This design was run with a modified .lib file in place of the original IHP SG13G2 PDK's. Gate delays, capacitances and power were changed (see the excerpt below), so these are not the results of the original IHP SG13G2. The PDK's .lef, .gds and wire RC files are unchanged.

--- src/rtl/ecb_pkg.sv ---
// Shared definitions for the ECB encrypt/decrypt stream blocks: FSM state
// encoding, default block/key widths and the 16-bit block-count type.
package ecb_pkg;

  localparam int unsigned DEF_BLOCK_SIZE = 64;
  localparam int unsigned DEF_KEY_SIZE   = 64;

  typedef logic [15:0] blk_cnt_t;

  typedef enum logic [2:0] {
    IDLE    = 3'd0,
    WAIT_IN = 3'd1,
    DECRYPT = 3'd2,
    DRAIN   = 3'd3,
    DONE_ST = 3'd4
  } ecb_state_e;

  // Width of an occupancy counter that must represent 0..depth inclusive.
  function automatic int unsigned cnt_width(input int unsigned depth);
    return $clog2(depth + 1);
  endfunction

endpackage

--- src/rtl/ecb_out_fifo.sv ---
// In-order output buffer for plaintext blocks. Head data reads as zero
// while empty so the output port is deterministic without resetting storage.
module ecb_out_fifo
  import ecb_pkg::*;
#(
  parameter  int unsigned WIDTH = DEF_BLOCK_SIZE,
  parameter  int unsigned DEPTH = 2,
  localparam int unsigned CNT_W = cnt_width(DEPTH),
  localparam int unsigned PTR_W = (DEPTH > 1) ? $clog2(DEPTH) : 1
) (
  input  logic             clk,
  input  logic             reset,
  input  logic             push,
  input  logic [WIDTH-1:0] push_data,
  input  logic             pop,
  output logic [WIDTH-1:0] head_data,
  output logic             full,
  output logic             empty,
  output logic [CNT_W-1:0] count
);

  logic [WIDTH-1:0] mem_q [DEPTH];
  logic [WIDTH-1:0] mem_d [DEPTH];
  logic [PTR_W-1:0] wr_q, wr_d, rd_q, rd_d;
  logic [CNT_W-1:0] cnt_q, cnt_d;
  logic             push_ok, pop_ok;

  function automatic logic [PTR_W-1:0] ptr_next(input logic [PTR_W-1:0] p);
    return (p == PTR_W'(DEPTH - 1)) ? '0 : p + 1'b1;
  endfunction

  assign full    = (cnt_q == CNT_W'(DEPTH));
  assign empty   = (cnt_q == '0);
  assign count   = cnt_q;
  assign push_ok = push && !full;
  assign pop_ok  = pop && !empty;

  // Pointer and occupancy update; push and pop together leave the count alone.
  always_comb begin
    wr_d  = push_ok ? ptr_next(wr_q) : wr_q;
    rd_d  = pop_ok  ? ptr_next(rd_q) : rd_q;
    cnt_d = cnt_q;
    case ({push_ok, pop_ok})
      2'b10:   cnt_d = cnt_q + 1'b1;
      2'b01:   cnt_d = cnt_q - 1'b1;
      default: cnt_d = cnt_q;
    endcase
  end

  // Storage write for the slot at the write pointer.
  always_comb begin
    mem_d = mem_q;
    if (push_ok) mem_d[wr_q] = push_data;
  end

  // Control register with synchronous reset.
  always_ff @(posedge clk) begin
    if (reset) begin
      wr_q  <= '0;
      rd_q  <= '0;
      cnt_q <= '0;
    end else begin
      wr_q  <= wr_d;
      rd_q  <= rd_d;
      cnt_q <= cnt_d;
    end
  end

  // Storage register.
  always_ff @(posedge clk) begin
    // NOTE: storage is not reset; the count marks which entries are meaningful.
    mem_q <= mem_d;
  end

  assign head_data = empty ? '0 : mem_q[rd_q];

endmodule

--- src/rtl/gage_ingage_decipher.sv ---
// Iterative block decipher core. A start pulse loads the ciphertext; four
// rounds run on the following cycles and done pulses with the plaintext
// valid in that same cycle (start -> done latency of 5 cycles).
module gage_ingage_decipher
  import ecb_pkg::*;
#(
  parameter int unsigned BLOCK_SIZE = DEF_BLOCK_SIZE,
  parameter int unsigned KEY_SIZE   = DEF_KEY_SIZE
) (
  input  logic                  clk,
  input  logic                  reset,
  input  logic                  start,
  input  logic [KEY_SIZE-1:0]   key,
  input  logic [BLOCK_SIZE-1:0] ciphertext,
  output logic [BLOCK_SIZE-1:0] plaintext,
  output logic                  done
);

  localparam int unsigned ROT = 13;

  logic [BLOCK_SIZE-1:0] x_q, x_d;
  logic [1:0]            rnd_q, rnd_d;
  logic                  run_q, run_d;
  logic                  done_q, done_d;

  function automatic logic [BLOCK_SIZE-1:0] rotl(input logic [BLOCK_SIZE-1:0] x,
                                                 input int unsigned n);
    return (x << n) | (x >> (BLOCK_SIZE - n));
  endfunction

  // Round key r: key rotated by 8*r bits, salted with the round number.
  function automatic logic [BLOCK_SIZE-1:0] round_key(input logic [KEY_SIZE-1:0] k,
                                                      input int unsigned r);
    return rotl(BLOCK_SIZE'(k), 8 * r) ^ BLOCK_SIZE'(r + 1);
  endfunction

  // Inverse of one encryption round: subtract the key, rotate right, unmask.
  function automatic logic [BLOCK_SIZE-1:0] dec_round(input logic [BLOCK_SIZE-1:0] x,
                                                      input logic [KEY_SIZE-1:0]   k,
                                                      input int unsigned           r);
    logic [BLOCK_SIZE-1:0] rk;
    rk = round_key(k, r);
    return rotl(x - rk, BLOCK_SIZE - ROT) ^ rk;
  endfunction

  // Round sequencing: rounds are undone from the last (3) down to the first (0).
  always_comb begin
    // NOTE: every signal gets a default first so no path leaves it unassigned (no latch).
    x_d    = x_q;
    rnd_d  = rnd_q;
    run_d  = run_q;
    done_d = 1'b0;
    if (start) begin
      x_d   = ciphertext;
      rnd_d = 2'd3;
      run_d = 1'b1;
    end else if (run_q) begin
      x_d = dec_round(x_q, key, 32'(rnd_q));
      if (rnd_q == 2'd0) begin
        run_d  = 1'b0;
        done_d = 1'b1;
      end else begin
        rnd_d = rnd_q - 2'd1;
      end
    end
  end

  // Core state register with synchronous reset.
  always_ff @(posedge clk) begin
    // NOTE: clocked state uses non-blocking assignments so all flops update together.
    if (reset) begin
      x_q    <= '0;
      rnd_q  <= '0;
      run_q  <= 1'b0;
      done_q <= 1'b0;
    end else begin
      x_q    <= x_d;
      rnd_q  <= rnd_d;
      run_q  <= run_d;
      done_q <= done_d;
    end
  end

  assign plaintext = x_q;
  assign done      = done_q;

endmodule

--- src/rtl/ecb_decrypt_stream.sv ---
// Streaming ECB decryptor: latches key and length on start, runs one block
// at a time through the decipher core and queues plaintext in order.
// An input is only accepted once a buffer slot is free, so the core result
// always has somewhere to go.
module ecb_decrypt_stream
  import ecb_pkg::*;
#(
  parameter int unsigned BLOCK_SIZE = DEF_BLOCK_SIZE,
  parameter int unsigned KEY_SIZE   = DEF_KEY_SIZE,
  parameter int unsigned OUT_DEPTH  = 2
) (
  input  logic                  clk,
  input  logic                  reset,
  input  logic                  start,
  input  logic [KEY_SIZE-1:0]   key,
  input  logic [15:0]           num_blocks,
  input  logic [BLOCK_SIZE-1:0] in_data,
  input  logic                  in_valid,
  output logic                  in_ready,
  output logic [BLOCK_SIZE-1:0] out_data,
  output logic                  out_valid,
  input  logic                  out_ready,
  output logic                  busy,
  output logic                  done,
  output logic [15:0]           blocks_out
);

  localparam int unsigned CNT_W = cnt_width(OUT_DEPTH);

  ecb_state_e            state_q, state_d;
  logic [KEY_SIZE-1:0]   key_q, key_d;
  blk_cnt_t              num_q, num_d;
  blk_cnt_t              in_cnt_q, in_cnt_d;
  blk_cnt_t              blocks_out_q, blocks_out_d;
  logic [BLOCK_SIZE-1:0] ct_q, ct_d;
  logic                  core_start_q, core_start_d;

  blk_cnt_t              in_cnt_inc;
  logic                  in_hs;
  logic                  core_done;
  logic [BLOCK_SIZE-1:0] core_pt;
  logic                  fifo_push, fifo_pop, fifo_full, fifo_empty;
  logic [CNT_W-1:0]      fifo_count;
  logic [BLOCK_SIZE-1:0] fifo_head;

  assign in_cnt_inc = in_cnt_q + 16'd1;
  assign in_hs      = in_valid && in_ready;
  assign fifo_pop   = out_valid && out_ready;
  assign out_valid  = !fifo_empty;
  assign out_data   = fifo_head;
  assign blocks_out = blocks_out_q;

  // FSM state register.
  always_ff @(posedge clk) begin
    if (reset) state_q <= IDLE;
    else       state_q <= state_d;
  end

  // FSM next-state logic.
  always_comb begin
    state_d = state_q;
    case (state_q)
      IDLE:    if (start) state_d = (num_blocks != 16'd0) ? WAIT_IN : DONE_ST;
      WAIT_IN: if (in_hs) state_d = DECRYPT;
      DECRYPT: if (core_done) state_d = (in_cnt_inc == num_q) ? DRAIN : WAIT_IN;
      DRAIN:   if (fifo_empty) state_d = DONE_ST;
      DONE_ST: state_d = IDLE;
      default: state_d = IDLE;
    endcase
  end

  // FSM outputs; in_ready holds back while every buffer slot is spoken for.
  always_comb begin
    in_ready  = (state_q == WAIT_IN) && (fifo_count < CNT_W'(OUT_DEPTH));
    fifo_push = (state_q == DECRYPT) && core_done;
    busy      = (state_q != IDLE);
    done      = (state_q == DONE_ST);
  end

  // Message context, captured block, core kick and delivery counter.
  always_comb begin
    key_d        = key_q;
    num_d        = num_q;
    in_cnt_d     = in_cnt_q;
    blocks_out_d = blocks_out_q;
    ct_d         = ct_q;
    core_start_d = 1'b0;
    if ((state_q == IDLE) && start) begin
      key_d        = key;
      num_d        = num_blocks;
      in_cnt_d     = '0;
      blocks_out_d = '0;
    end
    if ((state_q == WAIT_IN) && in_hs) begin
      ct_d         = in_data;
      core_start_d = 1'b1;
    end
    if (fifo_push) in_cnt_d = in_cnt_inc;
    if (fifo_pop)  blocks_out_d = blocks_out_q + 16'd1;
  end

  // Datapath register with synchronous reset.
  always_ff @(posedge clk) begin
    if (reset) begin
      key_q        <= '0;
      num_q        <= '0;
      in_cnt_q     <= '0;
      blocks_out_q <= '0;
      ct_q         <= '0;
      core_start_q <= 1'b0;
    end else begin
      key_q        <= key_d;
      num_q        <= num_d;
      in_cnt_q     <= in_cnt_d;
      blocks_out_q <= blocks_out_d;
      ct_q         <= ct_d;
      core_start_q <= core_start_d;
    end
  end

  // The slot reservation in WAIT_IN means a core result never meets a full buffer.
  always_ff @(posedge clk) begin
    if (!reset && fifo_push) assert (!fifo_full);
  end

  gage_ingage_decipher #(
    .BLOCK_SIZE (BLOCK_SIZE),
    .KEY_SIZE   (KEY_SIZE)
  ) u_core (
    .clk        (clk),
    .reset      (reset),
    .start      (core_start_q),
    .key        (key_q),
    .ciphertext (ct_q),
    .plaintext  (core_pt),
    .done       (core_done)
  );

  ecb_out_fifo #(
    .WIDTH (BLOCK_SIZE),
    .DEPTH (OUT_DEPTH)
  ) u_out_fifo (
    .clk       (clk),
    .reset     (reset),
    .push      (fifo_push),
    .push_data (core_pt),
    .pop       (fifo_pop),
    .head_data (fifo_head),
    .full      (fifo_full),
    .empty     (fifo_empty),
    .count     (fifo_count)
  );

endmodule

--- config.mk ---
export PLATFORM = ihp-sg13g2
export DESIGN_NAME = ecb_decrypt_stream
export DESIGN_NICKNAME = d
export VERILOG_FILES = /design/src/rtl/ecb_pkg.sv /design/src/rtl/ecb_out_fifo.sv /design/src/rtl/gage_ingage_decipher.sv /design/src/rtl/ecb_decrypt_stream.sv
export SDC_FILE = /design/constraint.sdc
export NUM_CORES = 1
export LEC_CHECK = 0
export BUFFER_PORTS_ARGS = -buffer_cell sg13g2_buf_2
export CELL_PAD_IN_SITES_DETAIL_PLACEMENT = 2
export CELL_PAD_IN_SITES_GLOBAL_PLACEMENT = 2
export CORE_ASPECT_RATIO = 1.1
export CORE_UTILIZATION = 40
export DETAILED_ROUTE_END_ITERATION = 8
export HOLD_SLACK_MARGIN = 0.02
export LIB_FILES = /design/modified/sg13g2_stdcell_typ_1p20V_25C.lib
export PLACE_DENSITY = 0.85
export SLEW_MARGIN = 20
export SYNTH_ARGS = -nofsm -noshare
export SYNTH_HDL_FRONTEND = slang
export SYNTH_SLANG_ARGS = --single-unit
--- constraint.sdc ---
create_clock -name clk -period 2.19 [get_ports clk]
set_input_delay 0.219 -clock clk [delete_from_list [all_inputs] [get_ports clk]]
set_output_delay 0.219 -clock clk [all_outputs]
set_load 0.005 [all_outputs]
--- ihp-sg13g2_excerpts/config.mk ---
# From ihp-sg13g2/config.mk (excerpt)
# A value set with ?= is a default, which the design's own settings replace.
export DONT_USE_CELLS += \
sg13g2_lgcp_1 \
sg13g2_sighold \
sg13g2_slgcp_1 \
sg13g2_dfrbp_2
export IO_PLACER_V ?= Metal2
export IO_PLACER_H ?= Metal3
export MIN_ROUTING_LAYER    ?= Metal2
export MAX_ROUTING_LAYER    ?= Metal5
--- ihp-sg13g2_excerpts/tech.lef ---
# From ihp-sg13g2/lef/sg13g2_tech.lef (excerpt)
LAYER Metal2
  TYPE ROUTING ;
  DIRECTION VERTICAL ;
  PITCH 0.48 ;
  WIDTH 0.20 ;
END Metal2
LAYER Metal3
  TYPE ROUTING ;
  DIRECTION HORIZONTAL ;
  PITCH 0.42 ;
  WIDTH 0.20 ;
END Metal3
LAYER Metal4
  TYPE ROUTING ;
  DIRECTION VERTICAL ;
  PITCH 0.48 ;
  WIDTH 0.20 ;
END Metal4
LAYER Metal5
  TYPE ROUTING ;
  DIRECTION HORIZONTAL ;
  PITCH 0.42 ;
  WIDTH 0.20 ;
END Metal5
# From ihp-sg13g2/lef/sg13g2_stdcell.lef (excerpt)
SITE CoreSite
  CLASS CORE ;
  SIZE 0.48 BY 3.78 ;
END CoreSite
--- ihp-sg13g2_excerpts/setRC.tcl ---
# From ihp-sg13g2/setRC.tcl (excerpt)
# Resistance in kohm and capacitance in pF, per um of wire. Final timing uses extracted values instead.
set_layer_rc -layer Metal2 -resistance 2.53519E-03 -capacitance 1.69121E-04
set_layer_rc -layer Metal3 -resistance 1.54329E-03 -capacitance 1.82832E-04
set_layer_rc -layer Metal4 -resistance 6.31424E-04 -capacitance 1.66454E-04
set_layer_rc -layer Metal5 -resistance 6.84051E-04 -capacitance 8.57431E-05
set_wire_rc -signal -resistance 2.07259E-03 -capacitance 1.73072E-04
set_wire_rc -clock -resistance 2.48603E-03 -capacitance 1.44812E-04
--- ihp-sg13g2_excerpts/modified/cells.lib ---
/* modified .lib (not the original values) */
/* An excerpt, not the whole library; the values are the modified ones that the flow read. It holds,
   for a selection of cell families, the type with the most total area after synthesis of run 1.
   Some cells of the worst setup path after layout of run 1 are included. Delay tables are given for
   some arcs of that path, cut to the rows and columns near its slews and loads. Of an arc's
   conditions, only those that set its delay on the path are kept. Further tables are examples, with
   their first few index points only. Everything else is left out. */
/* /design/modified/sg13g2_stdcell_typ_1p20V_25C.lib (modified) */
library (sg13g2_stdcell_typ_1p20V_25C) {
  delay_model : table_lookup;
  capacitive_load_unit (1,pf);
  leakage_power_unit : "1pW";
  time_unit : "1ns";
  voltage_unit : "1V";
  nom_voltage : 1.2;
  power_lut_template (POWER_7x7ds1) {
    variable_1 : input_transition_time;
    variable_2 : total_output_net_capacitance;
  }
  lu_table_template (TIMING_DELAY_7x7ds1) {
    variable_1 : input_net_transition;
    variable_2 : total_output_net_capacitance;
  }
  power_lut_template (passive_POWER_7x1ds1) {
    variable_1 : input_transition_time;
  }
  cell (sg13g2_a21oi_1) {
    area : 9.072;
    cell_leakage_power : 69.831;
    pin (Y) {
      direction : "output";
      function : "!((A1*A2)+B1)";
      max_capacitance : 0.3;
      internal_power () {
        related_pin : "B1";
        rise_power (POWER_7x7ds1) {
          index_1 ("0.0186, 0.0966, 0.174");
          index_2 ("0.001, 0.0234, 0.039");
          values ( \
            "0.00141106, 0.0016926, 0.00166662", \
            "0.00137366, 0.00153601, 0.00156623", \
            "0.00147055, 0.00148784, 0.00152528" \
          );
        }
      }
    }
    pin (A1) {
      direction : "input";
      capacitance : 0.00241114;
    }
    pin (A2) {
      direction : "input";
      capacitance : 0.00243959;
    }
    pin (B1) {
      direction : "input";
      capacitance : 0.00230263;
    }
  }
  cell (sg13g2_a221oi_1) {
    area : 14.5152;
    pin (Y) {
      direction : "output";
      function : "!((A1*A2)+(B1*B2)+C1)";
      max_capacitance : 0.3;
      timing () {
        related_pin : "B1";
        timing_sense : negative_unate;
        timing_type : combinational;
        when : "(A1 * !A2 * B2 * !C1)";
        cell_rise (TIMING_DELAY_7x7ds1) {
          index_1 ("0.0186, 0.0966");
          index_2 ("0.001, 0.0234");
          values ( \
            "0.0782572, 0.24291", \
            "0.100126, 0.267279" \
          );
        }
      }
    }
    pin (A1) {
      direction : "input";
      capacitance : 0.00237324;
    }
    pin (A2) {
      direction : "input";
      capacitance : 0.00240198;
    }
    pin (B1) {
      direction : "input";
      capacitance : 0.00233962;
    }
    pin (B2) {
      direction : "input";
      capacitance : 0.00241647;
    }
    pin (C1) {
      direction : "input";
      capacitance : 0.00228472;
    }
  }
  cell (sg13g2_and2_1) {
    area : 9.072;
    cell_leakage_power : 119.721;
    pin (X) {
      direction : "output";
      function : "(A*B)";
      max_capacitance : 0.3;
      timing () {
        related_pin : "A";
        timing_sense : positive_unate;
        timing_type : combinational;
        cell_fall (TIMING_DELAY_7x7ds1) {
          index_1 ("0.0186, 0.0966, 0.174");
          index_2 ("0.001, 0.0234");
          values ( \
            "0.0603271, 0.120159", \
            "0.0962331, 0.157556", \
            "0.118613, 0.181651" \
          );
        }
      }
    }
    pin (A) {
      direction : "input";
      capacitance : 0.00205947;
    }
    pin (B) {
      direction : "input";
      capacitance : 0.00205426;
    }
  }
  cell (sg13g2_buf_1) {
    area : 7.2576;
    cell_leakage_power : 101.492;
    pin (X) {
      direction : "output";
      function : "A";
      max_capacitance : 0.3;
    }
    pin (A) {
      direction : "input";
      capacitance : 0.00210495;
    }
  }
  cell (sg13g2_buf_8) {
    area : 23.5872;
    pin (X) {
      direction : "output";
      function : "A";
      max_capacitance : 2.4;
      timing () {
        related_pin : "A";
        timing_sense : positive_unate;
        timing_type : combinational;
        cell_fall (TIMING_DELAY_7x7ds1) {
          index_1 ("0.0186, 0.0966, 0.174");
          index_2 ("0.001, 0.1872, 0.312");
          values ( \
            "0.047911, 0.0977238, 0.12487", \
            "0.0761505, 0.126883, 0.154074", \
            "0.0949521, 0.147329, 0.174532" \
          );
        }
      }
    }
    pin (A) {
      direction : "input";
      capacitance : 0.00796618;
    }
  }
  cell (sg13g2_dfrbpq_1) {
    area : 48.9888;
    cell_leakage_power : 423.728;
    pin (Q) {
      direction : "output";
      function : "IQ";
      max_capacitance : 0.3;
    }
    pin (CLK) {
      direction : "input";
      capacitance : 0.00224344;
      internal_power () {
        rise_power (passive_POWER_7x1ds1) {
          index_1 ("0.0186, 0.0966");
          values ( \
            "0.00950025, 0.00916803" \
          );
        }
      }
    }
    pin (D) {
      direction : "input";
      capacitance : 0.00114989;
    }
    pin (RESET_B) {
      direction : "input";
      capacitance : 0.00412019;
    }
    ff (IQ,IQN) {
      clear : "RESET_B'";
      clocked_on : "CLK";
      next_state : "D";
    }
  }
  cell (sg13g2_dfrbpq_2) {
    area : 50.8032;
    pin (Q) {
      direction : "output";
      function : "IQ";
      max_capacitance : 0.6;
      timing () {
        related_pin : "CLK";
        timing_sense : non_unate;
        timing_type : rising_edge;
        cell_fall (TIMING_DELAY_7x7ds1) {
          index_1 ("0.0186, 0.0966");
          index_2 ("0.001, 0.0468, 0.078");
          values ( \
            "0.111753, 0.153543, 0.177033", \
            "0.13693, 0.178672, 0.202187" \
          );
        }
      }
    }
    pin (CLK) {
      direction : "input";
      capacitance : 0.00225104;
    }
    pin (D) {
      direction : "input";
      capacitance : 0.00115286;
    }
    pin (RESET_B) {
      direction : "input";
      capacitance : 0.00415588;
    }
    ff (IQ,IQN) {
      clear : "RESET_B'";
      clocked_on : "CLK";
      next_state : "D";
    }
  }
  cell (sg13g2_inv_1) {
    area : 5.4432;
    cell_leakage_power : 31.5016;
    pin (Y) {
      direction : "output";
      function : "!(A)";
      max_capacitance : 0.3;
      timing () {
        related_pin : "A";
        timing_sense : negative_unate;
        timing_type : combinational;
        cell_rise (TIMING_DELAY_7x7ds1) {
          index_1 ("0.0186, 0.0966, 0.174");
          index_2 ("0.001, 0.0234, 0.039");
          values ( \
            "0.0148066, 0.0611258, 0.0922586", \
            "0.02868, 0.0917129, 0.124086", \
            "0.0356107, 0.115942, 0.152091" \
          );
        }
      }
    }
    pin (A) {
      direction : "input";
      capacitance : 0.00252336;
    }
  }
  cell (sg13g2_mux2_1) {
    area : 18.144;
    cell_leakage_power : 261.119;
    pin (X) {
      direction : "output";
      function : "(!S*A0)+(S*A1)";
      max_capacitance : 0.3;
      timing () {
        related_pin : "S";
        timing_sense : negative_unate;
        timing_type : combinational;
        when : "(A0 * !A1)";
        cell_fall (TIMING_DELAY_7x7ds1) {
          index_1 ("0.0186, 0.0966, 0.174");
          index_2 ("0.001, 0.0234");
          values ( \
            "0.133063, 0.196497", \
            "0.165112, 0.228477", \
            "0.185535, 0.248787" \
          );
        }
      }
    }
    pin (A0) {
      direction : "input";
      capacitance : 0.00230786;
    }
    pin (A1) {
      direction : "input";
      capacitance : 0.00239423;
    }
    pin (S) {
      direction : "input";
      capacitance : 0.00419176;
    }
  }
  cell (sg13g2_nand2_1) {
    area : 7.2576;
    cell_leakage_power : 47.1224;
    pin (Y) {
      direction : "output";
      function : "!(A*B)";
      max_capacitance : 0.3;
      timing () {
        related_pin : "B";
        timing_sense : negative_unate;
        timing_type : combinational;
        cell_fall (TIMING_DELAY_7x7ds1) {
          index_1 ("0.0186, 0.0966, 0.174");
          index_2 ("0.001, 0.0234");
          values ( \
            "0.0287499, 0.105104", \
            "0.0489494, 0.135349", \
            "0.0606564, 0.161014" \
          );
        }
      }
      internal_power () {
        related_pin : "B";
        rise_power (POWER_7x7ds1) {
          index_1 ("0.0186, 0.0966");
          index_2 ("0.001, 0.0234, 0.039");
          values ( \
            "0.00115089, 0.00123794, 0.00122338", \
            "0.00106088, 0.00115762, 0.00116069" \
          );
        }
      }
    }
    pin (A) {
      direction : "input";
      capacitance : 0.00222217;
    }
    pin (B) {
      direction : "input";
      capacitance : 0.00229315;
    }
  }
  cell (sg13g2_nor2_1) {
    area : 7.2576;
    cell_leakage_power : 67.9973;
    pin (Y) {
      direction : "output";
      function : "!(A+B)";
      max_capacitance : 0.3;
    }
    pin (A) {
      direction : "input";
      capacitance : 0.0022501;
    }
    pin (B) {
      direction : "input";
      capacitance : 0.0021601;
    }
  }
  cell (sg13g2_nor2b_1) {
    area : 9.072;
    pin (Y) {
      direction : "output";
      function : "!(A+!B_N)";
      max_capacitance : 0.3;
      timing () {
        related_pin : "B_N";
        timing_sense : positive_unate;
        timing_type : combinational;
        cell_rise (TIMING_DELAY_7x7ds1) {
          index_1 ("0.0186, 0.0966, 0.174");
          index_2 ("0.001, 0.0234");
          values ( \
            "0.0567936, 0.160527", \
            "0.0832889, 0.187218", \
            "0.100321, 0.204394" \
          );
        }
      }
    }
    pin (A) {
      direction : "input";
      capacitance : 0.00216338;
    }
    pin (B_N) {
      direction : "input";
      capacitance : 0.00167679;
    }
  }
  cell (sg13g2_o21ai_1) {
    area : 9.072;
    cell_leakage_power : 89.9144;
    pin (Y) {
      direction : "output";
      function : "!((A1+A2)*B1)";
      max_capacitance : 0.3;
      timing () {
        related_pin : "A2";
        timing_sense : negative_unate;
        timing_type : combinational;
        cell_fall (TIMING_DELAY_7x7ds1) {
          index_1 ("0.0186, 0.0966, 0.174");
          index_2 ("0.001, 0.0234");
          values ( \
            "0.0290986, 0.098918", \
            "0.0462985, 0.124868", \
            "0.0557008, 0.146262" \
          );
        }
      }
    }
    pin (A1) {
      direction : "input";
      capacitance : 0.00333783;
    }
    pin (A2) {
      direction : "input";
      capacitance : 0.00330719;
    }
    pin (B1) {
      direction : "input";
      capacitance : 0.00317753;
    }
  }
  cell (sg13g2_or2_1) {
    area : 9.072;
    cell_leakage_power : 68.937;
    pin (X) {
      direction : "output";
      function : "(A+B)";
      max_capacitance : 0.3;
    }
    pin (A) {
      direction : "input";
      capacitance : 0.00209844;
    }
    pin (B) {
      direction : "input";
      capacitance : 0.00195255;
    }
  }
  cell (sg13g2_or4_2) {
    area : 16.3296;
    pin (X) {
      direction : "output";
      function : "(A+B+C+D)";
      max_capacitance : 0.6;
      timing () {
        related_pin : "B";
        timing_sense : positive_unate;
        timing_type : combinational;
        cell_fall (TIMING_DELAY_7x7ds1) {
          index_1 ("0.0186, 0.0966");
          index_2 ("0.001, 0.0468, 0.078");
          values ( \
            "0.19725, 0.288971, 0.328321", \
            "0.220334, 0.311997, 0.351176" \
          );
        }
      }
    }
    pin (A) {
      direction : "input";
      capacitance : 0.00218273;
    }
    pin (B) {
      direction : "input";
      capacitance : 0.00212086;
    }
    pin (C) {
      direction : "input";
      capacitance : 0.00209398;
    }
    pin (D) {
      direction : "input";
      capacitance : 0.00202135;
    }
  }
  cell (sg13g2_tiehi) {
    area : 7.2576;
    cell_leakage_power : 40.0656;
    pin (L_HI) {
      direction : "output";
      function : "1";
    }
  }
  cell (sg13g2_xnor2_1) {
    area : 14.5152;
    cell_leakage_power : 149.971;
    pin (Y) {
      direction : "output";
      function : "!(A^B)";
      max_capacitance : 0.3;
      timing () {
        related_pin : "A";
        timing_sense : non_unate;
        timing_type : combinational;
        cell_rise (TIMING_DELAY_7x7ds1) {
          index_1 ("0.0186, 0.0966, 0.174");
          index_2 ("0.001, 0.0234");
          values ( \
            "0.0391652, 0.134219", \
            "0.0589952, 0.15738", \
            "0.071314, 0.177384" \
          );
        }
      }
    }
    pin (A) {
      direction : "input";
      capacitance : 0.00489096;
    }
    pin (B) {
      direction : "input";
      capacitance : 0.00442683;
    }
  }
}
The following results are with the modified .lib, not the original.
* Use of the excerpt's cells after synthesis of run 1
** Instances and area
- dfrbpq_1 :: number 380, total area 18615.7 µm²
- nand2_1 :: number 496, total area 3599.8 µm²
- a21oi_1 :: number 393, total area 3565.3 µm²
- mux2_1 :: number 149, total area 2703.5 µm²
- buf_1 :: number 328, total area 2380.5 µm²
- xnor2_1 :: number 160, total area 2322.4 µm²
- nor2_1 :: number 174, total area 1262.8 µm²
- o21ai_1 :: number 110, total area 997.9 µm²
- inv_1 :: number 94, total area 511.7 µm²
- a221oi_1 :: number 34, total area 493.5 µm²
- and2_1 :: number 49, total area 444.5 µm²
- nor2b_1 :: number 49, total area 444.5 µm²
- or2_1 :: number 19, total area 172.4 µm²
- buf_8 :: number 7, total area 165.1 µm²
- or4_2 :: number 1, total area 16.3 µm²
- tiehi :: number 1, total area 7.3 µm²
- other types (22) :: number 472, total area 6793.8 µm²
- all cells :: number 2916, total area 44497.1 µm²

* Slew, load and delay along the final worst setup path of run 1
With extracted wires. A load is pins plus wire; the timer also models wire resistance, so a delay can differ from the table's value at that load.
** Start of the path
- Path kind :: reg2reg
- Clock arrival at the launching flip-flop :: 0.2089 ns
** Arcs
- dfrbpq_2 :: timing arc CLK->Q, edge in and out rise->fall, wire delay to the input 0.0000 ns, input transition 0.0191 ns, fanout 2, load capacitance 0.0178 pF, arc delay 0.1270 ns, arrival at the output 0.3359 ns
- buf_8 :: timing arc A->X, edge in and out fall->fall, wire delay to the input 0.0004 ns, input transition 0.0268 ns, fanout 7, load capacitance 0.0424 pF, arc delay 0.0617 ns, arrival at the output 0.3980 ns
- buf_16 :: timing arc A->X, edge in and out fall->fall, wire delay to the input 0.0007 ns, input transition 0.0232 ns, fanout 8, load capacitance 0.0695 pF, arc delay 0.0578 ns, arrival at the output 0.4565 ns
- buf_8 :: timing arc A->X, edge in and out fall->fall, wire delay to the input 0.0039 ns, input transition 0.0224 ns, fanout 4, load capacitance 0.0470 pF, arc delay 0.0608 ns, arrival at the output 0.5212 ns
- buf_8 :: timing arc A->X, edge in and out fall->fall, wire delay to the input 0.0022 ns, input transition 0.0248 ns, fanout 6, load capacitance 0.0517 pF, arc delay 0.0632 ns, arrival at the output 0.5867 ns
- mux4_1 :: timing arc S0->X, edge in and out fall->rise, wire delay to the input 0.0014 ns, input transition 0.0258 ns, fanout 4, load capacitance 0.0210 pF, arc delay 0.2411 ns, arrival at the output 0.8292 ns
- nor2b_1 :: timing arc B_N->Y, edge in and out rise->rise, wire delay to the input 0.0001 ns, input transition 0.1017 ns, fanout 2, load capacitance 0.0129 pF, arc delay 0.1397 ns, arrival at the output 0.9691 ns
- o21ai_1 :: timing arc A2->Y, edge in and out rise->fall, wire delay to the input 0.0001 ns, input transition 0.1043 ns, fanout 2, load capacitance 0.0098 pF, arc delay 0.0785 ns, arrival at the output 1.0477 ns
- nand3_1 :: timing arc C->Y, edge in and out fall->rise, wire delay to the input 0.0001 ns, input transition 0.0562 ns, fanout 1, load capacitance 0.0070 pF, arc delay 0.0532 ns, arrival at the output 1.1010 ns
- nand4_1 :: timing arc B->Y, edge in and out rise->fall, wire delay to the input 0.0001 ns, input transition 0.0449 ns, fanout 2, load capacitance 0.0126 pF, arc delay 0.1420 ns, arrival at the output 1.2430 ns
- nor2_2 :: timing arc B->Y, edge in and out fall->rise, wire delay to the input 0.0002 ns, input transition 0.1378 ns, fanout 2, load capacitance 0.0134 pF, arc delay 0.0851 ns, arrival at the output 1.3283 ns
- nor2b_2 :: timing arc A->Y, edge in and out rise->fall, wire delay to the input 0.0001 ns, input transition 0.0702 ns, fanout 2, load capacitance 0.0134 pF, arc delay 0.0417 ns, arrival at the output 1.3700 ns
- or4_2 :: timing arc B->X, edge in and out fall->fall, wire delay to the input 0.0003 ns, input transition 0.0296 ns, fanout 2, load capacitance 0.0099 pF, arc delay 0.2184 ns, arrival at the output 1.5887 ns
- and2_1 :: timing arc A->X, edge in and out fall->fall, wire delay to the input 0.0001 ns, input transition 0.0543 ns, fanout 2, load capacitance 0.0081 pF, arc delay 0.0960 ns, arrival at the output 1.6847 ns
- a221oi_1 :: timing arc B1->Y, edge in and out fall->rise, wire delay to the input 0.0002 ns, input transition 0.0377 ns, fanout 1, load capacitance 0.0081 pF, arc delay 0.1362 ns, arrival at the output 1.8211 ns
- buf_2 :: timing arc A->X, edge in and out rise->rise, wire delay to the input 0.0001 ns, input transition 0.1359 ns, fanout 4, load capacitance 0.0181 pF, arc delay 0.1007 ns, arrival at the output 1.9219 ns
- nand2_1 :: timing arc B->Y, edge in and out rise->fall, wire delay to the input 0.0002 ns, input transition 0.0383 ns, fanout 1, load capacitance 0.0062 pF, arc delay 0.0520 ns, arrival at the output 1.9741 ns
- a21oi_2 :: timing arc A2->Y, edge in and out fall->rise, wire delay to the input 0.0001 ns, input transition 0.0619 ns, fanout 2, load capacitance 0.0089 pF, arc delay 0.0739 ns, arrival at the output 2.0481 ns
- mux2_1 :: timing arc S->X, edge in and out rise->fall, wire delay to the input 0.0001 ns, input transition 0.0535 ns, fanout 1, load capacitance 0.0038 pF, arc delay 0.1554 ns, arrival at the output 2.2036 ns
- a21o_1 :: timing arc A2->X, edge in and out fall->fall, wire delay to the input 0.0000 ns, input transition 0.0356 ns, fanout 1, load capacitance 0.0039 pF, arc delay 0.0948 ns, arrival at the output 2.2985 ns
** At the end point
- Arrival :: 2.2985 ns
- Data required time :: 2.3182 ns
- Path slack :: 0.0197 ns

The following results are with the modified .lib, not the original.
==> key figures, run 1 <==
Route
  – Via density: 6.348
  – Routed wire length: 133400 µm
  – Routed Metal4 length: 7319 µm
  – # DRC: 0
  – Initial DRC count: 1691
  – Detailed Routing Iterations Pass 1: 5
  – Routed WL per cell: 37.44 µm
  – Metal2 wire length: 70970 µm
  – ANT nets after route: 0
  – Vias: 22.62k
  – Metal3 wire len: 54930 µm

Pwr
  – Clock network fraction of design power: 25.5%
  – Internal power: 13.94 mW
  – Share of power burned in registers: 45.9%
  – Pwr Density: 392.5 nW/µm²
  – Combinational share of power: 28.6%
  – Power consumption: 20.28 mW
  – Leak pwr: 2730 nW
  – Sw frac: 31.22%
  – Max VDD drop: 7.550 mV
  – Sw Pwr: 6.330 mW

Floorplanning
  – Die X: 353.0 µm
  – Row count: 92
  – Die ar.: 135800 µm²
  – Chip Height: 384.8 µm
  – Ports: 233
  – Tap cells: 0
  – Core area: 110300 µm²
  – Initial Util: 40.33%

Cells and area
  – # fillers: 7223
  – Area Overhead vs Synth: 16.11%
  – Final Non-Filler Cells: 3563
  – Share of cells above drive strength 1: 10.67%
  – Ant. Diodes: 0
  – Layout net count: 3713

Timing
  – Crit share post-route: 99.10%
  – WHS: 0.1392 ns
  – RSZ-0062 raised after global routing: true
  – Clock skew: 0.008407 ns
  – Rel. slew slack: 83.79%
  – Max-fanout violation count: 0
  – Hold Violations, Final: 0
  – Max Clk Rate: 0.4608 GHz
  – Final setup violation count: 0
  – Minimum clock period: 2.170 ns
  – Worst Max-Slew Pin Slew: 0.4065 ns
  – Slew Viols, Final: 0
  – Setup WS post-layout: 0.01972 ns

Critical path
  – CP max FO: 8
  – Slowest CP cell: mux4_1
  – Crit end category: flip-flop
  – Startpoint Class: flip-flop
  – Worst EP required: 2.32 ns
  – Cell mode on critical path: buf_8
  – FF-to-FF path depth: 19
  – Cell chain of the critical path: buf_8 -> buf_16 -> buf_8 -> buf_8 -> mux4_1 -> nor2b_1 -> o21ai_1 -> nand3_1 -> nand4_1 -> nor2_2 -> nor2b_2 -> or4_2 -> and2_1 -> a221oi_1 -> buf_2 -> nand2_1 -> a21oi_2 -> mux2_1 -> a21o_1
  – RR Endpoint: u_core.plaintext[48]
  – Worst flop-to-flop path startpoint: u_core.rnd_q[0]
  – Worst Path Arrival: 2.30 ns
  – Slowest stage delay, CP: 0.24 ns
  – Reg2Reg Setup Slack: 0.02 ns
  – Setup Crit Path Kind: reg -> reg

Flow run
  – Max Cap Viol: 0

Placed design
  – Routability cong.: 0.5679
  – Hpwl dp: 104400 µm
  – Place WS: -0.1477 ns
  – Cells after DPL: 3433
  – IO buf count: 232

Logic synthesis
  – YS warnings: 1
  – Register area share after synthesis: 41.84%
  – Syn Area/Cell: 15.26 µm²
  – Post-Synthesis Cell Area: 44500 µm²
  – Gate Count Post-Synth: 2916
  – Unique masters post-synth: 38
  – Synth Register Bits: 380

Hold path
  – WHS Endpoint: key_q[58]
  – Min-delay worst type: in -> reg
  – Hold path cells: 3
  – Hold Crit Start: key[58]

Clock tree
  – CTS tree: done
  – Clk root buf: buf_16
  – Latest clock arrival within the worst-skew pair: 0.21 ns
  – Num CTS Buffers: 57
  – # clock sinks: 380
  – Reg clk slew, reported paths: 0.02 ns
  – Htree depth: 3
  – CTS max path bufs: 3

Status
  – Status: finished clean

Global route
  – All-Layer GR Usage: 12.05%
  – Grt ovf: 0
  – First-pass GRT wire length: 188200 µm
  – Initial antenna violation count: 0
  – Largest net degree at the start of global routing: 9
  – Vias in the first global route: 23.45k
critical path, delay by kind of cell, from the launching register on:
family	cells	cell delay (ns)
AOI/OAI and AO/OA	4	0.38
buffers and inverters	5	0.34
DFF	1	0.13
muxes	2	0.40
and+or+nand+nor	8	0.83
cells in the mapped netlist:
cell	instances	area, µm²
nand2_1	496	3600
a21oi_1	393	3565
dfrbpq_1	380	18620
buf_1	328	2380
nor2_1	174	1263
xnor2_1	160	2322
mux2_1	149	2703
nand2b_1	126	1143
o21ai_1	110	997.9
inv_1	94	511.7
mux4_1	58	2210
and2_1	49	444.5
nor2b_1	49	444.5
buf_2	40	362.9
nor3_1	39	353.8
a221oi_1	34	493.5
nand3_1	34	308.4
a22oi_1	29	314.6
buf_4	23	333.8
nand4_1	22	239.5
xor2_1	21	304.8
nand3b_1	20	254.0
or2_1	19	172.4
a21o_1	17	215.9
nor4_1	14	152.4
and3_1	7	88.91
buf_8	7	165.1
buf_16	6	272.2
a21oi_2	4	58.06
nand2_2	3	32.66
and4_1	2	29.03
nor4_2	2	43.55
or3_1	2	25.40
mux2_2	1	19.96
nor3_2	1	16.33
or4_1	1	14.52
or4_2	1	16.33
tiehi	1	7.258
power by group through the flow:
stage | combinational, mW | clock, mW | sequential, mW
2_1_floorplan | 3.72 | 0 | 8.86
3_3_place_gp | 4.98 | 0 | 9.30
3_5_place_dp | 5.20 | 0 | 9.33
4_1_cts | 5.31 | 5.18 | 9.28
5_1_grt | 6.32 | 5.47 | 9.36
6_report | 5.79 | 5.17 | 9.31
per-layer routing:
metal   vias up  GRT usage [%]  part of all wire, %
Metal3      820          18.03                   41
Metal5        -        0.06248                 0.14
Metal4       14         0.7490                  5.5
Metal2    10860          30.72                   53
Metal1    10930              -                    -
state kept, by name, summed over array words and instances, names as in the netlist:
| signal | cells |
|---|---|
| blocks_out | 16 |
| u_core.plaintext | 64 |
| u_core.run_q | 1 |
| u_out_fifo.wr_q | 1 |
| u_out_fifo.mem_q | 128 |
| u_out_fifo.rd_q | 1 |
| in_cnt_q | 16 |
| u_core.rnd_q | 2 |
| num_q | 16 |
| core_start_q | 1 |
| ct_q | 64 |
| u_out_fifo.count | 2 |
| key_q | 64 |
| state_q | 3 |
| u_core.done | 1 |
worst max path at each step:
stage                          from              endpoint  slack [ns]  cells after the start
CTS                 u_core.rnd_q[1]  u_core.plaintext[50]       0.003                     19
detailed placement  u_core.rnd_q[1]  u_core.plaintext[50]       -0.15                     18
global placement    u_core.rnd_q[1]  u_core.plaintext[50]       -0.04                     19
floorplan           u_core.rnd_q[1]  u_core.plaintext[50]        0.17                     20
global route        u_core.rnd_q[1]  u_core.plaintext[50]       -0.08                     18
finish              u_core.rnd_q[0]  u_core.plaintext[48]        0.02                     19
stage by stage:
stage          utilization [%]  area [µm²]  TNS [ns]
6_report                 46.83       51670         0
5_1_grt                  46.83       51670   -0.7584
4_1_cts                  46.27       51050         0
3_5_place_dp             43.73       48250   -0.6251
3_3_place_gp             43.73       48250  -0.04124
2_1_floorplan                -       47250         0
kinds of logic (layout without fill, tap and decap cells):
group	Yosys count	in the layout	share of synthesized area, %
muxes	208	208	11.09
DFF	380	380	41.84
AOI/OAI and AO/OA	587	587	12.69
xor gates and xnor gates	181	181	5.904
buffers and inverters	498	766	9.048
and+or+nand+nor	1061	1061	19.42
other	1	380	0.01631
timing repair:
| item | in CTS | in global routing |
|---|---|---|
| resized for setup | 9 | 47 |
| hold buffers | 0 | 0 |
| pin swaps | 5 | 37 |
| setup endpoints to repair | 15 | 31 |
| setup buffers | 23 | 50 |
final cells by class:
class | count | area [µm²] | share of cell area [%]
repair buffers | 614 | 5187 | 10.04
flip-flops and latches | 380 | 18620 | 36.04
multi-input cells | 2037 | 21990 | 42.57
inverters | 94 | 511.7 | 0.9903
clock buffers | 57 | 2586 | 5.004
clock inverters | 1 | 10.89 | 0.02107
tie cells | 380 | 2758 | 5.338
layout by cell type, fill, tap and decap left out, drive strengths merged:
| master | count |
|---|---|
| or4 | 2 |
| tiehi | 380 |
| a221oi | 34 |
| mux2 | 150 |
| a22oi | 29 |
| o21ai | 110 |
| a21o | 17 |
| nor2 | 174 |
| and2 | 49 |
| dfrbpq | 380 |
| a21oi | 397 |
| nor2b | 49 |
| xor2 | 21 |
| buf | 671 |
| nand3b | 20 |
| nand2b | 126 |
| inv | 95 |
| and4 | 2 |
| nand4 | 22 |
| xnor2 | 160 |
| nand2 | 499 |
| and3 | 7 |
| or3 | 2 |
| nor3 | 40 |
| mux4 | 58 |
| or2 | 19 |
| nand3 | 34 |
| nor4 | 16 |
Note: power is estimated with default switching activity, not from simulation.
==> run 2: changes to the inputs <==
--- a/config.mk
+++ b/config.mk
@@ -9,11 +9,13 @@
 export CELL_PAD_IN_SITES_DETAIL_PLACEMENT = 2
 export CELL_PAD_IN_SITES_GLOBAL_PLACEMENT = 2
 export CORE_ASPECT_RATIO = 1.1
-export CORE_UTILIZATION = 40
+export CORE_UTILIZATION = 41
+export CTS_BUF_LIST = sg13g2_buf_2 sg13g2_buf_4 sg13g2_buf_8
 export DETAILED_ROUTE_END_ITERATION = 8
 export HOLD_SLACK_MARGIN = 0.02
 export LIB_FILES = /design/modified/sg13g2_stdcell_typ_1p20V_25C.lib
-export PLACE_DENSITY = 0.85
+export PLACE_DENSITY = 0.87
+export SETUP_SLACK_MARGIN = 0.02
 export SLEW_MARGIN = 20
 export SYNTH_ARGS = -nofsm -noshare
 export SYNTH_HDL_FRONTEND = slang
The following results are with the modified .lib, not the original.
==> run 2 against run 1 <==
Compared with the run above:
- routed wire length decreased by 4.3%
- flip-flop and latch count unchanged
- maximum frequency increased by 0.87%
- clock skew increased by 0.0023 ns
- combinational power decreased by 2%
- sequential power decreased by 0.6%
- non-clock buffer count decreased by 11
- die area decreased by 2.2%
- total power decreased by 10%
- global-route usage decreased by 0.22 points
- first-iteration DRC count decreased by 18%
- clock-buffer cell count increased by 2
- critical endpoint is now u_core.plaintext[32]
==> key figures, run 2 (synthesized netlist as in run 1, its figures left out) <==
Clock tree
  – CTS max path bufs: 3 (unchanged)
  – Latest clock arrival within the worst-skew pair: 0.24 ns (+0.03 ns)
  – Num CTS Buffers: 57 (unchanged)
  – # clock sinks: 380 (unchanged)
  – CTS tree: done
  – Htree depth: 3 (unchanged)
  – Reg clk slew, reported paths: 0.03 ns (about the same)
  – Clk root buf: buf_8

Placed design
  – Place WS: -0.05088 ns (+0.09682 ns)
  – Routability cong.: 0.5735 (+0.99%)
  – IO buf count: 232 (unchanged)
  – Hpwl dp: 102400 µm (-2.0%)
  – Cells after DPL: 3439 (+0.17%)

Pwr
  – Max VDD drop: 14.06 mV (+86%)
  – Leak pwr: 2647 nW (-3.0%)
  – Pwr Density: 361.3 nW/µm² (-7.9%)

Route
  – Routed wire length: 127600 µm (-4.3%)
  – Via density: 6.220 (-2.0%)
  – ANT nets after route: 0 (unchanged)
  – Vias: 22.11k (-2.3%)
  – # DRC: 0 (unchanged)
  – Initial DRC count: 1392 (-18%)
  – Routed WL per cell: 35.91 µm (-4.1%)
  – Detailed Routing Iterations Pass 1: 5 (unchanged)

Floorplanning
  – Die ar.: 132800 µm² (-2.2%)
  – Initial Util: 41.27% (+0.94 points)
  – Core area: 107800 µm² (-2.3%)
  – Tap cells: 0 (unchanged)
  – Chip Height: 380.5 µm (-1.1%)
  – Ports: 233 (unchanged)
  – Die X: 349.1 µm (-1.1%)
  – Row count: 91 (-1.1%)

Hold path
  – WHS Endpoint: ct_q[22]
  – Hold path cells: 3 (unchanged)
  – Min-delay worst type: in -> reg
  – Hold Crit Start: in_data[22]

Global route
  – First-pass GRT wire length: 180600 µm (-4.0%)
  – Initial antenna violation count: 0 (unchanged)
  – Vias in the first global route: 23.14k (-1.3%)
  – All-Layer GR Usage: 11.83% (-0.22 points)
  – Largest net degree at the start of global routing: 9 (unchanged)
  – Grt ovf: 0 (unchanged)

Critical path
  – Slowest stage delay, CP: 0.24 ns (about the same)
  – Startpoint Class: flip-flop
  – Reg2Reg Setup Slack: 0.04 ns (+0.02 ns)
  – Slowest CP cell: mux4_1
  – Worst EP required: 2.34 ns (+0.02 ns)
  – Cell chain of the critical path: buf_8 -> buf_8 -> buf_2 -> mux4_1 -> buf_1 -> nand2b_1 -> nand3_1 -> nand4_1 -> buf_1 -> o21ai_1 -> and2_1 -> a22oi_1 -> nor4_1 -> nor3_2 -> nand4_1 -> nand3_1 -> xnor2_1 -> o21ai_1
  – CP max FO: 8 (unchanged)
  – Setup Crit Path Kind: reg -> reg
  – Worst Path Arrival: 2.30 ns (about the same)
  – Worst flop-to-flop path startpoint: u_core.rnd_q[0]
  – FF-to-FF path depth: 18 (-1)
  – Crit end category: flip-flop
  – RR Endpoint: u_core.plaintext[32]

Cells and area
  – Layout net count: 3702 (-0.30%)
  – Final Non-Filler Cells: 3554 (-0.25%)
  – Number of flip-flops in the largest register: 128 (unchanged)
  – Commonest cells after routing, fill and taps aside: nand2_1 (493), a21oi_1 (389), tiehi (380), dfrbpq_1 (378), buf_1 (325)
  – # fillers: 7067 (-2.2%)
  – Share of cells above drive strength 1: 10.55% (-0.11 points)
  – Ant. Diodes: 0 (unchanged)
  – Most common cell after layout, fill and taps aside: nand2_1
  – Biggest register: u_out_fifo.mem_q
  – Area Overhead vs Synth: 13.26%

Timing
  – Slew Viols, Final: 0 (unchanged)
  – Max-fanout violation count: 0 (unchanged)
  – Clock skew: 0.01071 ns (+0.002299 ns)
  – Crit share post-route: 98.24% (-0.86 points)
  – Minimum clock period: 2.152 ns (-0.01875 ns)
  – TNS Setup: 0 ns (unchanged)
  – Max Clk Rate: 0.4648 GHz (+0.87%)
  – RSZ-0062 raised after global routing: true
  – Hold Violations, Final: 0 (unchanged)
  – Setup WS post-layout: 0.03847 ns (+0.01875 ns)
  – Worst Max-Slew Pin Slew: 0.4327 ns (+0.02622 ns)
  – Rel. slew slack: 82.74% (-1.0 points)
  – Final setup violation count: 0 (unchanged)

Status
  – Status: finished clean

Flow run
  – Max Cap Viol: 0 (unchanged)
run 2: cell count changes in the layout (fill, tap and decap cells not counted), moves of 2 or more:
cell,delta
buf_2,-6
buf_16,-57
buf_1,-11
nor2b_2,-2
nor2b_1,+2
a21oi_2,-3
buf_4,+4
nand2b_2,-3
a21oi_1,+3
buf_8,+61
nand2b_1,+3
run 2: worst max-delay path by stage:
stage	startpoint	to	slack, ns
floorplan	u_core.rnd_q[1]	u_core.plaintext[50]	0.17
global placement	u_core.rnd_q[0]	u_core.plaintext[50]	0.06
detailed placement	u_core.rnd_q[1]	u_core.plaintext[48]	-0.05
CTS	u_core.rnd_q[0]	u_core.plaintext[48]	0.02
global route	u_core.rnd_q[0]	u_core.plaintext[32]	-0.08
finish	u_core.rnd_q[0]	u_core.plaintext[32]	0.04
run 2: report_power, final:
part	switching, mW	internal, mW
registers	0.509	8.74
clock network	1.61	1.65
logic	3.77	1.93
total	5.88	12.3
run 2: critical path, delay by kind of cell (launching register included):
family / cells / cell delay [ns]
flip-flops: 1 / 0.15
buffers and inverters: 5 / 0.38
AND/OR/NAND/NOR: 8 / 0.91
XOR/XNOR: 1 / 0.08
multiplexers: 1 / 0.24
AO/OA/AOI/OAI: 3 / 0.32
run 2: routing by layer:
metal / global-route usage [%] / up-vias / wire (µm)
Metal3: 18.01 / 667 / 53340
Metal5: 0 / - / 46
Metal4: 0.8865 / 9 / 6890
Metal1: - / 10890 / -
Metal2: 29.62 / 10540 / 67330
run 2: stage by stage:
stage / hold WS [ns] / area, µm² / power, mW / utilization [%]
after floorplan: 0.1813 / 47250 / 12.59 / -
after global placement: 0.1919 / 48290 / 14.24 / 44.79
final: 0.1055 / 50400 / 18.21 / 46.74
after detailed placement: 0.1942 / 48290 / 14.52 / 44.79
after global routing: 0.04512 / 50400 / 19.08 / 46.74
after CTS: 0.06848 / 49700 / 17.80 / 46.09
run 2: timing repair:
action                                  in CTS  in global routing
resized for setup                            4                 47
pin swaps                                    2                 32
setup buffers                                3                 53
endpoints found under the setup margin       6                 31
hold buffers                                 0                  0
run 2: final cells by class:
cell class / instances / area, µm² / area share [%]
Inverter: 94 / 511.7 / 1.015
Timing Repair Buffer: 603 / 5187 / 10.29
Sequential cell: 380 / 18620 / 36.95
Clock inverter: 1 / 7.258 / 0.01440
Clock buffer: 59 / 1363 / 2.704
Multi-Input combinational cell: 2037 / 21950 / 43.56
Tie cell: 380 / 2758 / 5.472
==> run 3: changes to the inputs <==
--- a/config.mk
+++ b/config.mk
@@ -5,11 +5,12 @@
 export SDC_FILE = /design/constraint.sdc
 export NUM_CORES = 1
 export LEC_CHECK = 0
+export ABC_AREA = 1
 export BUFFER_PORTS_ARGS = -buffer_cell sg13g2_buf_2
 export CELL_PAD_IN_SITES_DETAIL_PLACEMENT = 2
 export CELL_PAD_IN_SITES_GLOBAL_PLACEMENT = 2
 export CORE_ASPECT_RATIO = 1.1
-export CORE_UTILIZATION = 41
+export CORE_UTILIZATION = 39
 export CTS_BUF_LIST = sg13g2_buf_2 sg13g2_buf_4 sg13g2_buf_8
 export DETAILED_ROUTE_END_ITERATION = 8
 export HOLD_SLACK_MARGIN = 0.02
The following results are with the modified .lib, not the original.
==> run 3 against run 2 <==
Compared with the run above:
- combinational power grew 14%
- register-to-register slack lost 0.44 ns
- clock skew up 0.013 ns
- global-route usage is 0.97 points higher
- routed wire length grew 3.8%
- cell count is 14% higher
- worst setup slack worse by 0.44 ns
- flip-flop and latch count is the same
- die area is 1.1% lower
- utilization is 0.39 points higher
- the run now ends with setup timing unresolved
- largest cell class unchanged
- final area decreased by 0.72%
- synthesized cell count up 6.8%
==> key figures, run 3 <==
Timing
  – Hold Violations, Final: 0 (unchanged)
  – Clock skew: 0.02323 ns (+0.01252 ns)
  – Final setup violation count: 33 (+33)
  – Rel. slew slack: 85.85% (+3.1 points)
  – RSZ-0062 raised after global routing: true
  – Crit share post-route: 118.4% (+20 points)
  – WHS: 0.09345 ns (-0.01201 ns)
  – Worst Max-Slew Pin Slew: 0.3548 ns (-0.07792 ns)
  – Max Clk Rate: 0.3858 GHz (-17%)
  – Minimum clock period: 2.592 ns (+0.4407 ns)
  – Slew Viols, Final: 0 (unchanged)
  – Setup WS post-layout: -0.4023 ns (-0.4407 ns)
  – Max-fanout violation count: 0 (unchanged)

Floorplanning
  – Die ar.: 131400 µm² (-1.1%)
  – Tap cells: 0 (unchanged)
  – Chip Height: 378.5 µm (-0.53%)
  – Row count: 90 (-1.1%)
  – Ports: 233 (unchanged)
  – Core area: 106100 µm² (-1.6%)
  – Die X: 347.3 µm (-0.53%)
  – Initial Util: 39.41% (-1.9 points)

Logic synthesis
  – Post-Synthesis Cell Area: 41830 µm² (-6.0%)
  – Synth top cells by count: inv_1 (501), a21oi_1 (422), nor2_1 (393), dfrbpq_1 (380), o21ai_1 (359)
  – Unique masters post-synth: 35 (-7.9%)
  – Synth area leaders: dfrbpq_1 (45%), a21oi_1 (9.2%), o21ai_1 (7.8%), nor2_1 (6.8%), inv_1 (6.5%)
  – Register area share after synthesis: 44.50% (+2.7 points)
  – Cell taking the most area after synthesis: dfrbpq_1
  – YS warnings: 1 (unchanged)
  – Gate Count Post-Synth: 3114 (+6.8%)
  – Synth Register Bits: 380 (unchanged)
  – Most common flop cell mapped by yosys: dfrbpq_1
  – Synth top area share: 44.50% (+2.7 points)
  – Syn Area/Cell: 13.43 µm² (-12%)
  – Top-count cell post-synth: inv_1

Cells and area
  – Commonest cells after routing, fill and taps aside: inv_1 (500), a21oi_1 (407), buf_1 (401), nor2_1 (389), tiehi (380)
  – # fillers: 7349 (+4.0%)
  – Share of cells above drive strength 1: 13.14% (+2.6 points)
  – Reg area: 18620 µm² (unchanged)
  – Number of flip-flops in the largest register: 128 (unchanged)
  – Area of the multi-input gates: 18970 µm² (-14%)
  – Layout net count: 4189 (+13%)
  – Finished Core Util: 47.14% (+0.39 points)
  – Most common cell after layout, fill and taps aside: inv_1
  – Final Non-Filler Cells: 4042 (+14%)
  – Area Overhead vs Synth: 19.61%
  – Ant. Diodes: 0 (unchanged)
  – Biggest register: u_out_fifo.mem_q

Global route
  – First-pass GRT wire length: 191900 µm (+6.2%)
  – Largest net degree at the start of global routing: 9 (unchanged)
  – All-Layer GR Usage: 12.80% (+0.97 points)
  – Grt ovf: 0 (unchanged)
  – Initial antenna violation count: 0 (unchanged)
  – Vias in the first global route: 24.93k (+7.7%)

Critical path
  – CP max FO: 7 (-1)
  – Setup Crit Path Kind: reg -> reg
  – Crit path max-delay family: simple AND/OR/NAND/NOR gates
  – Startpoint Class: flip-flop
  – Slowest CP cell: dfrbpq_2
  – Worst path buffer plus inverter count: 2 (-3)
  – Worst flop-to-flop path startpoint: u_core.rnd_q[0]
  – Crit end category: flip-flop
  – Worst Path Arrival: 2.75 ns (+0.45 ns)
  – FF-to-FF path depth: 45 (+27)
  – Worst EP required: 2.35 ns (about the same)
  – Crit path depth: 45 (+27)
  – Setup crit start: u_core.rnd_q[0]
  – Cell mode on critical path: nand2_2
  – Slowest stage delay, CP: 0.18 ns (-0.06 ns)

Route
  – ANT nets after route: 0 (unchanged)
  – # DRC: 0 (unchanged)
  – Routed Metal4 length: 9447 µm (+37%)
  – Routed wire length: 132500 µm (+3.8%)
  – Vias: 23.34k (+5.6%)
  – Via density: 5.774 (-7.2%)
  – Metal3 wire len: 56040 µm (+5.1%)
  – Routed WL per cell: 32.77 µm (-8.7%)
  – Initial DRC count: 1545 (+11%)
  – Detailed Routing Iterations Pass 1: 5 (unchanged)
  – Metal2 wire length: 66890 µm (-0.66%)

Placed design
  – Hpwl dp: 101100 µm (-1.2%)
  – IO buf count: 232 (unchanged)
  – Routability cong.: 0.5449 (-5.0%)
  – Cells after DPL: 3885 (+13%)

Hold path
  – Min-delay worst type: in -> reg
  – Hold path cells: 3 (unchanged)
  – Hold Crit Start: key[52]

Status
  – Violated checks: setup timing
  – Status: complete, but fails checks

Clock tree
  – # clock sinks: 380 (unchanged)
  – Clk root buf: buf_8
  – Hold buffers post-CTS: 0 (unchanged)
  – Reg clk slew, reported paths: 0.03 ns (about the same)
  – Num CTS Buffers: 57 (unchanged)
  – Latest clock arrival within the worst-skew pair: 0.25 ns (about the same)
  – Htree depth: 3 (unchanged)
  – CTS max path bufs: 3 (unchanged)
  – CTS tree: done

Pwr
  – Power consumption: 19.26 mW (+5.7%)
  – Pwr Density: 384.9 nW/µm² (+6.5%)
  – Leak pwr: 2542 nW (-4.0%)
  – Max VDD drop: 16.79 mV (+19%)

Flow run
  – Max Cap Viol: 0 (unchanged)
[run 3: cells by family after synthesis]
logic type,count (synthesis),synth area share (%)
buffers and inverters,688,10.73
and+or+nand+nor,1026,19.92
AOI/OAI and AO/OA,872,19.73
xor gates and xnor gates,147,5.101
other,1,0.01735
DFF,380,44.50
[run 3: layout make-up]
type / count / area share (%)
clock buffers: 61 / 2.760
inverters: 505 / 5.519
multi-input cells: 2045 / 37.91
flip-flops and latches: 380 / 37.21
tie cells: 380 / 5.512
repair buffers: 671 / 11.08
[run 3: metrics by stage]
stage                     setup WS [ns]  area (µm²)  TNS [ns]
after detailed placement        -0.1003       47510    -1.192
after CTS                      0.008987       49930         0
after floorplan                  0.1508       44580         0
after global routing            -0.5789       50030    -13.45
after global placement         -0.01724       47510  -0.02080
final                           -0.4023       50030    -8.200
[run 3: final timing paths]
kind	end	slack (ns)
worst max-delay path	u_core.plaintext[45]	-0.40
worst min-delay path	key_q[52]	0.09
worst max register to register	u_core.plaintext[45]	-0.40
worst min register to register	u_out_fifo.mem_q[80]	0.19
[run 3: layer usage]
metal | GRT usage [%] | share of wire [%]
Metal4 | 1.990 | 7.1
Metal5 | 0 | 0.054
Metal2 | 31.10 | 51
Metal3 | 19.46 | 42
[run 3: worst reg2reg max path: cells and delay by family (launching register included)]
| family | cells | stage delay (ns) |
|---|---|---|
| simple gates | 38 | 1.80 |
| flops | 1 | 0.18 |
| buf+inv | 2 | 0.13 |
| xor+xnor | 3 | 0.29 |
| compound gates | 2 | 0.12 |
[run 3: report_power, final]
| group | internal, mW | switching (mW) |
|---|---|---|
| logic | 1.82 | 4.66 |
| clock network | 1.67 | 1.69 |
| registers | 9.05 | 0.378 |
[run 3: what timing repair did]
item | 4_1_cts | 5_1_grt
gates resized for setup | 31 | 72
endpoints found under the setup margin | 20 | 44
pin swaps | 12 | 41
setup buffers | 127 | 35
